<file path="config.mk">
export PLATFORM = ihp-sg13g2
export DESIGN_NAME = sprite_motion_seq
export DESIGN_NICKNAME = d
export VERILOG_FILES = /design/src/rtl/sprite_motion_seq.sv
export SDC_FILE = /design/constraint.sdc
export NUM_CORES = 1
export LEC_CHECK = 0
export BUFFER_PORTS_ARGS = -buffer_cell sg13g2_buf_1
export CORE_MARGIN = 25
export CORE_UTILIZATION = 33
export DETAILED_ROUTE_END_ITERATION = 12
export PLACE_DENSITY = 0.58
export SLEW_MARGIN = 20
export SYNTH_ARGS = -nofsm -noshare
export SYNTH_HDL_FRONTEND = slang
export SYNTH_SLANG_ARGS = --single-unit
</file>
<file path="constraint.sdc">
create_clock -name CLK -period 2.8 [get_ports CLK]
set_input_delay 0.14 -clock CLK [delete_from_list [all_inputs] [get_ports CLK]]
set_output_delay 0.14 -clock CLK [all_outputs]
set_load 0.01 [all_outputs]
</file>
<file path="src/rtl/sprite_motion_seq.sv">
// sprite_motion_seq: frame-rate motion scheduler for bouncing sprites.
// On each qualified VSync rising edge the FSM sweeps the sprite bank, one sprite per clock,
// stepping X/Y and reflecting direction at the screen limits. A host load port can
// place or redirect sprites while the sequencer is idle.
// Optional feature: define SPRITE_SPEED_EN to add a 2-bit per-sprite step size register
// loaded from LdSpd (speed 0 freezes the sprite). Without it every sprite steps by 1.
module sprite_motion_seq #(
  parameter int unsigned NSPR = 2,
  parameter int unsigned XMAX = 640,
  parameter int unsigned YMAX = 480,
  parameter int unsigned SIZE = 32,
  parameter int unsigned W    = 10
) (
  input  logic              CLK,
  input  logic              nReset,
  input  logic              VSync,
  input  logic              Run,
  input  logic              LdEn,
  input  logic [2:0]        LdIdx,
  input  logic [W-1:0]      LdX,
  input  logic [W-1:0]      LdY,
  input  logic [1:0]        LdDir,
  input  logic [1:0]        LdSpd,
  output logic              LdAck,
  output logic [NSPR*W-1:0] XPos,
  output logic [NSPR*W-1:0] YPos,
  output logic              Busy,
  output logic              Done,
  output logic              Overrun
);

  localparam int unsigned IdxW = (NSPR > 1) ? $clog2(NSPR) : 1;
  localparam logic [IdxW-1:0] LastIdx = IdxW'(NSPR - 1);
  localparam logic [3:0]      NsprCnt = 4'(NSPR);
  localparam logic [W:0]      XLim    = (W+1)'(XMAX - 1 - SIZE);
  localparam logic [W:0]      YLim    = (W+1)'(YMAX - 1 - SIZE);
  localparam logic [W:0]      Low     = (W+1)'(1);

  typedef enum logic [1:0] {StIdle, StSweep, StDone} state_e;

  state_e                     state_q, state_d;
  logic [IdxW-1:0]            idx_q, idx_d;
  logic                       vsync_q;
  logic                       busy_q, busy_d;
  logic                       done_q, done_d;
  logic                       ack_q, ack_d;
  logic                       ovr_q, ovr_d;
  logic [NSPR-1:0][W-1:0]     x_q, x_d;
  logic [NSPR-1:0][W-1:0]     y_q, y_d;
  // Per sprite {ydir, xdir}, 1 = increasing.
  logic [NSPR-1:0][1:0]       dir_q, dir_d;

  logic                       upd;
  logic                       ld_ok;
  logic [IdxW-1:0]            ld_sel;
  logic [W:0]                 step;
  logic                       frozen;
  logic [W:0]                 x_res, y_res;

`ifdef SPRITE_SPEED_EN
  logic [NSPR-1:0][1:0]       spd_q, spd_d;
`else
  logic                       unused_ldspd;
  assign unused_ldspd = ^LdSpd;
`endif

  // One axis step. Result is {new_dir, new_pos}; compare is W+1 bits wide so p+s never wraps.
  function automatic logic [W:0] step_axis(input logic [W-1:0] p, input logic dir,
                                           input logic [W:0] s, input logic [W:0] lim);
    logic [W:0] pw;
    logic [W:0] res;
    pw = {1'b0, p};
    if (dir) begin
      if (pw + s >= lim) begin
        res = {1'b0, lim[W-1:0]};
      end else begin
        res    = pw + s;
        res[W] = 1'b1;
      end
    end else begin
      if (pw <= Low + s) begin
        res = {1'b1, Low[W-1:0]};
      end else begin
        res    = pw - s;
        res[W] = 1'b0;
      end
    end
    return res;
  endfunction

  assign upd    = VSync & ~vsync_q & Run;
  assign ld_sel = LdIdx[IdxW-1:0];
  assign ld_ok  = LdEn && (state_q == StIdle) && ({1'b0, LdIdx} < NsprCnt);

  // Step size and freeze flag for the sprite currently addressed by the sweep.
  always_comb begin
    step   = '0;
    frozen = 1'b0;
`ifdef SPRITE_SPEED_EN
    step[1:0] = spd_q[idx_q];
    frozen    = (spd_q[idx_q] == 2'd0);
`else
    step[0]   = 1'b1;
`endif
  end

  // Candidate new X/Y for the swept sprite, computed in parallel.
  always_comb begin
    x_res = step_axis(x_q[idx_q], dir_q[idx_q][0], step, XLim);
    y_res = step_axis(y_q[idx_q], dir_q[idx_q][1], step, YLim);
  end

  // Sequencer next state, bank updates and host load.
  always_comb begin
    state_d = state_q;
    idx_d   = idx_q;
    busy_d  = 1'b0;
    done_d  = 1'b0;
    ack_d   = 1'b0;
    ovr_d   = ovr_q;
    x_d     = x_q;
    y_d     = y_q;
    dir_d   = dir_q;
`ifdef SPRITE_SPEED_EN
    spd_d   = spd_q;
`endif

    case (state_q)
      StIdle: begin
        if (upd) begin
          state_d = StSweep;
          idx_d   = '0;
          busy_d  = 1'b1;
        end
      end
      StSweep: begin
        if (!frozen) begin
          x_d[idx_q]      = x_res[W-1:0];
          y_d[idx_q]      = y_res[W-1:0];
          dir_d[idx_q][0] = x_res[W];
          dir_d[idx_q][1] = y_res[W];
        end
        if (idx_q == LastIdx) begin
          state_d = StDone;
          done_d  = 1'b1;
        end else begin
          idx_d  = idx_q + 1'b1;
          busy_d = 1'b1;
        end
      end
      StDone: begin
        state_d = StIdle;
      end
      default: begin
        state_d = StIdle;
      end
    endcase

    // Frame edges that land on an active sweep are dropped but remembered.
    if (upd && (state_q != StIdle)) begin
      ovr_d = 1'b1;
    end

    // Loads only happen in idle, so they never collide with a sweep write.
    if (ld_ok) begin
      x_d[ld_sel]   = LdX;
      y_d[ld_sel]   = LdY;
      dir_d[ld_sel] = LdDir;
`ifdef SPRITE_SPEED_EN
      spd_d[ld_sel] = LdSpd;
`endif
      ack_d = 1'b1;
    end
  end

  // State and bank registers.
  always_ff @(posedge CLK or negedge nReset) begin
    if (!nReset) begin
      state_q <= StIdle;
      idx_q   <= '0;
      vsync_q <= 1'b0;
      busy_q  <= 1'b0;
      done_q  <= 1'b0;
      ack_q   <= 1'b0;
      ovr_q   <= 1'b0;
      x_q     <= {NSPR{W'(1)}};
      y_q     <= {NSPR{W'(1)}};
      dir_q   <= '1;
`ifdef SPRITE_SPEED_EN
      spd_q   <= {NSPR{2'd1}};
`endif
    end else begin
      state_q <= state_d;
      idx_q   <= idx_d;
      vsync_q <= VSync;
      busy_q  <= busy_d;
      done_q  <= done_d;
      ack_q   <= ack_d;
      ovr_q   <= ovr_d;
      x_q     <= x_d;
      y_q     <= y_d;
      dir_q   <= dir_d;
`ifdef SPRITE_SPEED_EN
      spd_q   <= spd_d;
`endif
    end
  end

  assign XPos    = x_q;
  assign YPos    = y_q;
  assign Busy    = busy_q;
  assign Done    = done_q;
  assign LdAck   = ack_q;
  assign Overrun = ovr_q;

endmodule

</file>
==> results.ini, run 1 <==
[clocking]
cts_buffers=9
clock_latency_ns=0.18
root_buffer=buf_8
htree_num_levels=3
cts-resized-gates=0
clock_sinks=52
cts_setup_buffers=0
cts_tree=done
clkSlewWorstSetupHoldPaths_ns=0.03
holdBufCountCts=0
clock_path_buffers=2

[placement]
io_buffers=73
hpwl_mm=14.1
dp_worst_setup_slack_ns=0.898
place_congestion=0.505

[synth]
synth_comb_area_leader=compound AO/OA/AOI/OAI gates
ys_ff_latch=52
synth.area.mux_share_pct=4.50
synth_top_area_cell=dfrbpq_1
synthFlopType=dfrbpq_1
syn_inst=472
syn_area_um2=6850
post_synth_num_cell_types=35
ys_warn_count=1
synth_compound_area_share_pct=24.5
synth-xor-area-share_pct=2.12
syn_avg_cell_area_um2=14.5
synth-simple-area-share_pct=23.9
synth_area_leaders=dfrbpq_1 37%, a21oi_1 6.8%, o21ai_1 6.4%
synth_sequential_area_ratio_pct=37.2
syn_nets=504
synth_top_cell_area_share_pct=37.2

[sta]
finalSetupViolations=0
period_needed_ns=1.95
fmax_mhz=512
relSlewSlack_pct=81.4
slew_violations=0
hold_violations=0
rsz0062_at_grt=no
whs_ns=0.0609
skew_ns=0.00413
setup_tns_ns=0
worst_slack_ns=0.848
worstMarginPinSlew_ns=0.465
drv_fanout=0
period_share_pct=69.7

[detailed_routing]
drc=0
avgViaCountPerCell=6.65
wl_per_cell_um=30.2
wl_mm=17.2
dr.pass1.iters=5
drtIter0Drc=213
vias=3783
ant_nets=0

[floorplanning]
fp.dieArea_um2=37700
ios=76
taps=0
start_util_pct=34.1
fp.coreArea_um2=20100
die_h_um=194
die_w_um=194
rows=37

[critical_path]
crit_type=register to register
crit_path_max_fanout=7
critPathRequiredTime_ns=2.85
cp-end-kind=register
crit_start=idx_q
r2r_start=idx_q
arrival_ns=2.00
cp-start-kind=register

[min_path]
holdCritPathClass=input port to register
min_from=VSync

[grt]
grt_overflow=0
grt_max_degree=9
grt_pass1_vias=3836
track_usage_pct=6.20
grt_pass1_wl_mm=26.5
antenna_found_initial=0

[status]
outcome=finished clean

[power_and_ir_drop]
total_power_mw=4.15
powerDensity_nw_per_um2=552
peakVddDrop_mv=5.83
leakagePower_nw=809

[final_layout]
final_nets=599
antenna_cells=0
final_common_cell=buf_1
mostFrequentLayoutCells=114 x buf_1, 52 x dfrbpq_1, 51 x a21oi_1
layout-drive-gt1-share_pct=3.69
area_delta_synth_final_pct=9.83

[run]
maxCapViolations=0

-- layout make-up --
cell class	instances	area [µm²]
multi-input combinational	366	3770
clock buffer	9	212
inverter	21	116
fill	1332	12600
timing repair buffer	117	855
clock inverter	4	21.8
sequential	52	2550
-- synth_stat cells, types with 6 or more instances --
cell	n
and2_1	13
nand3_1	11
nor2_1	32
xnor2_1	6
a22oi_1	28
nor2b_1	17
and3_1	13
nand2_1	27
a21o_1	16
dfrbpq_1	52
a221oi_1	15
inv_1	20
o21ai_1	48
buf_2	12
a21oi_1	51
buf_1	15
or2_1	9
nand3b_1	6
nand2b_1	15
nor3_1	18
mux2_1	17
-- per-layer routing --
layer,vias to the layer above,wire length [µm],GRT usage (%)
Metal1,1933,-,-
Metal2,1758,9280,15.8
Metal3,92,7420,9.63
Metal4,0,483,0.0239
Metal5,-,0,0
-- worst max-delay path, stage by stage, from the launching register on --
cell and delay [ns]:
dfrbpq_1 0.20, buf_1 0.17, buf_1 0.18, buf_1 0.18, nand3_1 0.10, o21ai_1 0.07, and4_1 0.27, or4_1 0.18
a21oi_2 0.11, a221oi_1 0.24, a21oi_1 0.12
-- state kept, by name, summed over array words and instances, names as in the netlist --
| register | cells |
|---|---|
| YPos | 20 |
| vsync_q | 1 |
| Busy | 1 |
| dir_q | 4 |
| state_q | 2 |
| XPos | 20 |
| LdAck | 1 |
| Done | 1 |
| Overrun | 1 |
| idx_q | 1 |
-- metrics by stage --
stage,util [%],instances,cell area [µm²]
6_report,37.5,569,7520
5_1_grt,37.5,569,7520
4_1_cts,37.5,569,7520
3_5_place_dp,36.3,556,7290
3_3_place_gp,36.3,556,7290
2_1_floorplan,-,472,6850
-- where the power goes --
group | switching (mW) | internal, mW
clock | 0.190 | 0.241
combinational | 1.18 | 0.841
sequential | 0.257 | 1.44
total | 1.62 | 2.53
-- final timing paths --
check                           endpoint  slack, ns  cells past startpoint
worst max-delay path            XPos[15]       0.85                     10
worst min-delay path             vsync_q       0.06                      1
worst max register to register  XPos[15]       0.85                     10
worst min register to register   Overrun       0.28                      2
max in group asynchronous           Done       1.81                      4
min in group asynchronous        YPos[5]       0.28                      1
-- cell families (layout without fill, tap and decap cells) --
logic type	count (synthesis)	after routing
compound gates	162	162
xor+xnor	10	10
buf+inv	54	151
flops	52	52
mux	17	17
simple gates	177	177
(Power assumes the default switching activity.)
==> inputs of run 2 (changes only) <==
--- a/config.mk
+++ b/config.mk
@@ -9,7 +9,7 @@
 export CORE_MARGIN = 25
 export CORE_UTILIZATION = 33
 export DETAILED_ROUTE_END_ITERATION = 12
-export PLACE_DENSITY = 0.58
+export PLACE_DENSITY = 0.6
 export SLEW_MARGIN = 20
 export SYNTH_ARGS = -nofsm -noshare
 export SYNTH_HDL_FRONTEND = slang
==> constraint.sdc (replaced) <==
create_clock -name CLK -period 1.6 [get_ports CLK]
set_input_delay 0.08 -clock CLK [delete_from_list [all_inputs] [get_ports CLK]]
set_output_delay 0.08 -clock CLK [all_outputs]
set_load 0.01 [all_outputs]
==> run 2 against run 1 <==
  * Via count up 11%
  * Sequential power up 76%
  * Clock power up 76%
  * Power up 92%
  * Sequential share of layout area down 2.8 points
  * Worst setup slack worse by 0.81 ns
  * Maximum frequency up 25%
  * Core utilization up 3.4 points
  * Final cell count up 9.5%
  * Combinational power up 110%
  * Clock-buffer cell count unchanged
==> results.ini, run 2 (same netlist as run 1, synthesis figures left out) <==
[sta]
worst_slack_ns=0.0407  ; was 0.848 ns
finalSetupViolations=0  ; unchanged
slew_violations=0  ; unchanged
fmax_mhz=641  ; was 512 MHz
worstMarginPinSlew_ns=0.395  ; was 0.465 ns
relSlewSlack_pct=84.2  ; was 81.4%
whs_ns=0.0543  ; was 0.0609 ns
hold_violations=0  ; unchanged
rsz0062_at_grt=yes  ; was no
skew_ns=0.00319  ; was 0.00413 ns
period_needed_ns=1.56  ; was 1.95 ns
drv_fanout=0  ; unchanged
period_share_pct=97.5  ; was 69.7%

[clocking]
clock_sinks=52  ; unchanged
clock_path_buffers=2  ; unchanged
clkSlewWorstSetupHoldPaths_ns=0.03  ; about the same
cts_buffers=9  ; unchanged
cts_tree=done  ; unchanged
htree_num_levels=3  ; unchanged
root_buffer=buf_8  ; unchanged
clock_latency_ns=0.18  ; about the same

[critical_path]
path_buf_inv=2  ; was 3
crit_path_max_fanout=6  ; was 7
ff2ff_setup_slack_ns=0.04  ; was 0.85 ns
critPathMaxStageDelay_ns=0.30  ; was 0.27 ns
arrival_ns=1.59  ; was 2.00 ns
crit_type=register to register  ; unchanged
crit_top_cell=o21ai_1  ; was buf_1
critPathRequiredTime_ns=1.63  ; was 2.85 ns
cp-end-kind=register  ; unchanged
cp_top_family=compound AO/OA/AOI/OAI gates  ; was simple AND/OR/NAND/NOR gates
cp-start-kind=register  ; unchanged
crit_path_top_delay_cell=or4_1  ; was and4_1
worstPathCellList=buf_8, nand2b_1, o21ai_1, a21oi_1, or4_1, a21oi_2, buf_1, o21ai_1, a221oi_1  ; was buf_1, buf_1, buf_1, nand3_1, o21ai_1, and4_1, or4_1, a21oi_2, a221oi_1, a21oi_1

[run]
maxCapViolations=0  ; unchanged

[detailed_routing]
drtIter0Drc=286  ; was 213
ant_nets=0  ; unchanged
vias=4194  ; was 3,783
wl_mm=18.6  ; was 17.2 mm
drc=0  ; unchanged
wl_per_cell_um=29.8  ; was 30.2 µm
dr.pass1.iters=5  ; unchanged
avgViaCountPerCell=6.73  ; was 6.65

[placement]
hpwl_mm=14.6  ; was 14.1 mm
dp.cells=588  ; was 556
io_buffers=73  ; unchanged
placed_cell_area_um2=7580  ; was 7290 µm²
place_congestion=0.496  ; was 0.505
dp_worst_setup_slack_ns=0.00301  ; was 0.898 ns

[grt]
grt_pass1_vias=3935  ; was 3,836
antenna_found_initial=0  ; unchanged
grt_overflow=0  ; unchanged
grt_max_degree=9  ; unchanged
grt_pass1_wl_mm=27.6  ; was 26.5 mm
track_usage_pct=6.54  ; was 6.20%

[floorplanning]
fp.dieArea_um2=37700  ; unchanged
die_h_um=194  ; unchanged
taps=0  ; unchanged
ios=76  ; unchanged
rows=37  ; unchanged
fp.coreArea_um2=20100  ; unchanged
die_w_um=194  ; unchanged
start_util_pct=34.1  ; unchanged

[power_and_ir_drop]
p_seq_share_pct=37.6  ; was 41.0%
p_switching_mw=3.08  ; was 1.62 mW
leakagePower_nw=773  ; was 809 nW
powerDensity_nw_per_um2=973  ; was 552 nW/µm²
clkPwrFrac_pct=9.5  ; was 10.4%
p_int_mw=4.89  ; was 2.53 mW
p_sw_share_pct=38.7  ; was 39.1%
p_comb_share_pct=52.9  ; was 48.6%
peakVddDrop_mv=15.4  ; was 5.83 mV

[final_layout]
final_design_area_no_fill_um2=8200  ; was 7520 µm²
layout.cells.non_filler=623  ; was 569
final_nets=653  ; was 599
utilization_pct=40.9  ; was 37.5%
final_common_cell=buf_1  ; unchanged
antenna_cells=0  ; unchanged
area_delta_synth_final_pct=19.8  ; was 9.83%
mostFrequentLayoutCells=143 x buf_1, 51 x dfrbpq_1, 49 x a21oi_1  ; was 114 x buf_1, 52 x dfrbpq_1, 51 x a21oi_1
layout-drive-gt1-share_pct=9.15  ; was 3.69%

[min_path]
holdCritPathClass=input port to register  ; unchanged

[status]
outcome=finished clean  ; unchanged

==> run 2: changes by cell type in the layout (fill, tap and decap cells not counted), moves of 3 or more <==
cell	before	now
nor3_2	2	5
nor2_2	1	4
buf_1	114	143
nor3_1	18	15
nor2_1	32	29
buf_2	3	15
buf_4	0	5
buf_8	9	14
==> run 2: repair_timing <==
action | CTS | global route
endpoints found under the hold margin | 1 | 0
pin swaps | 1 | 38
hold buffers | 1 | 0
setup buffers | 0 | 22
gates resized for setup | 0 | 33
endpoints found under the setup margin | 2 | 43
==> run 2: final timing paths <==
kind | startpoint | end | cells past startpoint
worst max register to register | idx_q | XPos[0] | 9
worst max-delay path | idx_q | XPos[0] | 9
worst min-delay path | LdDir[0] | dir_q[0] | 2
worst min register to register | Overrun | Overrun | 2
min in group asynchronous | nReset | XPos[4] | 1
max in group asynchronous | nReset | XPos[17] | 3
==> run 2: layout make-up <==
type,count,area (µm²)
fillers,1326,11900
multi-input cells,366,3830
flip-flops and latches,52,2550
repair buffers,171,1470
clock buffers,9,212
inverters,21,116
clock inverters,4,21.8
==> run 2: worst register-to-register path: stages (launching register included) <==
cell	delay, ns
dfrbpq_2	0.24
buf_8	0.11
nand2b_1	0.09
o21ai_1	0.18
a21oi_1	0.11
or4_1	0.30
a21oi_2	0.10
buf_1	0.10
o21ai_1	0.07
a221oi_1	0.12
==> run 2: layer usage <==
metal | global-route usage [%] | wire length, µm | vias to the layer above
Metal1 | - | - | 2043
Metal2 | 16.4 | 9380 | 1982
Metal3 | 10.3 | 8260 | 167
Metal4 | 0.132 | 921 | 2
Metal5 | 0 | 12 | -
==> run 2: power groups by stage <==
stage               combinational (mW)  sequential [mW]  clock (mW)
floorplan                         2.70             2.93           0
global route                      4.63             3.08       0.830
detailed placement                3.76             3.00           0
finish                            4.22             3.00       0.760
CTS                               3.78             2.99       0.782
global placement                  3.68             2.98           0
==> run 2: per-stage QoR <==
step,setup TNS (ns),power [mW]
after floorplan,0,5.63
after detailed placement,0,6.76
after CTS,0,7.55
final,0,7.98
after global placement,-0.0325,6.67
after global routing,-0.752,8.55
==> inputs of run 3 (changes only) <==
--- a/config.mk
+++ b/config.mk
@@ -9,7 +9,7 @@
 export CORE_MARGIN = 25
 export CORE_UTILIZATION = 33
 export DETAILED_ROUTE_END_ITERATION = 12
-export PLACE_DENSITY = 0.6
+export PLACE_DENSITY = 0.64
 export SLEW_MARGIN = 20
 export SYNTH_ARGS = -nofsm -noshare
 export SYNTH_HDL_FRONTEND = slang
==> constraint.sdc (replaced) <==
create_clock -name CLK -period 1.6 [get_ports CLK]
set_input_delay 0 -clock CLK [delete_from_list [all_inputs] [get_ports CLK]]
set_output_delay 0 -clock CLK [all_outputs]
set_load 0.01 [all_outputs]
==> run 3 against run 2 <==
  * Non-clock buffer count fell by 4
  * Sequential share of layout area up 0.29 points
  * Power is 2.9% lower
  * Clock-buffer cell count unchanged
  * Largest cell class unchanged
  * Worst setup slack lost 0.0058 ns
==> results.ini, run 3 (same netlist as run 1, synthesis figures left out) <==
[critical_path]
cp-end-kind=register  ; unchanged
cp_top_family=simple AND/OR/NAND/NOR gates  ; was compound AO/OA/AOI/OAI gates
path_buf_inv=3  ; was 2
critPathMaxStageDelay_ns=0.27  ; was 0.30 ns
crit_type=register to register  ; unchanged
worstPathCellList=buf_8, buf_1, and2_1, a22oi_1, and4_1, or4_1, a21oi_2, buf_2, o21ai_1, a221oi_1  ; was buf_8, nand2b_1, o21ai_1, a21oi_1, or4_1, a21oi_2, buf_1, o21ai_1, a221oi_1
arrival_ns=1.61  ; was 1.59 ns
critPathRequiredTime_ns=1.64  ; was 1.63 ns
crit_path_top_delay_cell=or4_1  ; unchanged
crit_path_max_fanout=6  ; unchanged
cp-start-kind=register  ; unchanged

[grt]
antenna_found_initial=0  ; unchanged
grt_pass1_wl_mm=27.6  ; about the same
grt_pass1_vias=3945  ; was 3,935
track_usage_pct=6.45  ; was 6.54%
grt_overflow=0  ; unchanged
grt_max_degree=9  ; unchanged

[placement]
placed_cell_area_um2=7580  ; about the same
dp_worst_setup_slack_ns=-0.0316  ; was 0.00301 ns
io_buffers=73  ; unchanged
hpwl_mm=14.5  ; was 14.6 mm
place_congestion=0.499  ; was 0.496

[final_layout]
area_delta_synth_final_pct=18.6  ; was 19.8%
fillers=1305  ; was 1,326
final_nets=649  ; was 653
utilization_pct=40.5  ; was 40.9%
final_common_cell=buf_1  ; unchanged
layout-drive-gt1-share_pct=7.43  ; was 9.15%
antenna_cells=0  ; unchanged
mostFrequentLayoutCells=139 x buf_1, 51 x dfrbpq_1, 51 x a21oi_1  ; was 143 x buf_1, 51 x dfrbpq_1, 49 x a21oi_1
final_design_area_no_fill_um2=8130  ; was 8200 µm²

[clocking]
clock_sinks=52  ; unchanged
clock_path_buffers=2  ; unchanged
cts_tree=done  ; unchanged
root_buffer=buf_8  ; unchanged
htree_num_levels=3  ; unchanged
cts_buffers=9  ; unchanged
clock_latency_ns=0.18  ; about the same
clkSlewWorstSetupHoldPaths_ns=0.03  ; about the same

[power_and_ir_drop]
p_seq_share_pct=38.6  ; was 37.6%
clkPwrFrac_pct=9.8  ; was 9.5%
p_int_mw=4.75  ; was 4.89 mW
p_sw_share_pct=38.6  ; was 38.7%
p_switching_mw=2.99  ; was 3.08 mW
p_comb_share_pct=51.6  ; was 52.9%
powerDensity_nw_per_um2=953  ; was 973 nW/µm²
total_power_mw=7.74  ; was 7.98 mW
leakagePower_nw=781  ; was 773 nW
peakVddDrop_mv=15.6  ; was 15.4 mV

[detailed_routing]
wl_mm=18.1  ; was 18.6 mm
drc=0  ; unchanged
wl_metal4_um=826  ; was 921 µm
ant_nets=0  ; unchanged
drtIter0Drc=303  ; was 286
avgViaCountPerCell=6.52  ; was 6.73
metal2_length_mm=9.44  ; was 9.38 mm
wl_metal3_mm=7.83  ; was 8.26 mm
wl_per_cell_um=29.3  ; was 29.8 µm
dr.pass1.iters=5  ; unchanged
vias=4034  ; was 4,194

[floorplanning]
start_util_pct=34.1  ; unchanged
fp.dieArea_um2=37700  ; unchanged
ios=76  ; unchanged
die_w_um=194  ; unchanged
taps=0  ; unchanged
rows=37  ; unchanged
die_h_um=194  ; unchanged
fp.coreArea_um2=20100  ; unchanged

[sta]
rsz0062_at_grt=yes  ; unchanged
worst_slack_ns=0.0349  ; was 0.0407 ns
period_needed_ns=1.57  ; was 1.56 ns
worstMarginPinSlew_ns=0.370  ; was 0.395 ns
period_share_pct=97.8  ; was 97.5%
skew_ns=0.00539  ; was 0.00319 ns
drv_fanout=0  ; unchanged
relSlewSlack_pct=85.2  ; was 84.2%
fmax_mhz=639  ; was 641 MHz
whs_ns=0.0127  ; was 0.0543 ns
slew_violations=0  ; unchanged
hold_violations=0  ; unchanged
finalSetupViolations=0  ; unchanged

[status]
outcome=finished clean  ; unchanged

[run]
maxCapViolations=0  ; unchanged

[min_path]
holdCritPathClass=input port to register  ; unchanged

## run 3: worst paths after layout
kind                       slack [ns]    start    endpoint  cells after the start
max                              0.03    idx_q     XPos[0]                     10
min reg2reg                      0.27  Overrun     Overrun                      2
max reg2reg                      0.03    idx_q     XPos[0]                     10
min                              0.01   LdX[4]    XPos[14]                      3
max in group asynchronous        0.97   nReset  state_q[1]                      3
min in group asynchronous        0.16   nReset    YPos[13]                      1
## run 3: layout make-up
cell class | instances | area (µm²) | share of cell area, %
repair buffers | 167 | 1420 | 17.5
inverters | 21 | 116 | 1.43
clock inverters | 4 | 21.8 | 0.268
flip-flops and latches | 52 | 2550 | 31.4
clock buffers | 9 | 212 | 2.61
multi-input cells | 366 | 3810 | 46.8
## run 3: through the flow
step	setup TNS [ns]	std cells
floorplan	0	472
global placement	0	586
detailed placement	-0.0951	586
CTS	0	606
global route	-0.251	619
finish	0	619
## run 3: worst min-delay path: cells and delay by family
family,cells,cell delay [ns]
buffers and inverters,2,0.09
AOI/OAI and AO/OA,1,0.06
## run 3: power by group through the flow
stage          clock, mW  sequential [mW]  combinational (mW)
2_1_floorplan          0             2.93                2.70
3_3_place_gp           0             2.98                3.65
3_5_place_dp           0             3.00                3.76
4_1_cts            0.772             2.99                3.79
5_1_grt            0.819             3.07                4.40
6_report           0.759             2.99                3.99
## run 3: repair_timing
item,in CTS,in global routing
setup endpoints to repair,12,35
resized for setup,1,19
hold buffers,7,0
endpoints found under the hold margin,9,0
setup buffers,0,13
pin swaps,0,23
## run 3: routing by layer
metal   GRT usage (%)  vias up  share of wire [%]
Metal5              0        -              0.094
Metal2           16.6     1832                 52
Metal3           9.91      167                 43
Metal1              -     2031                  -
Metal4              0        4                4.6
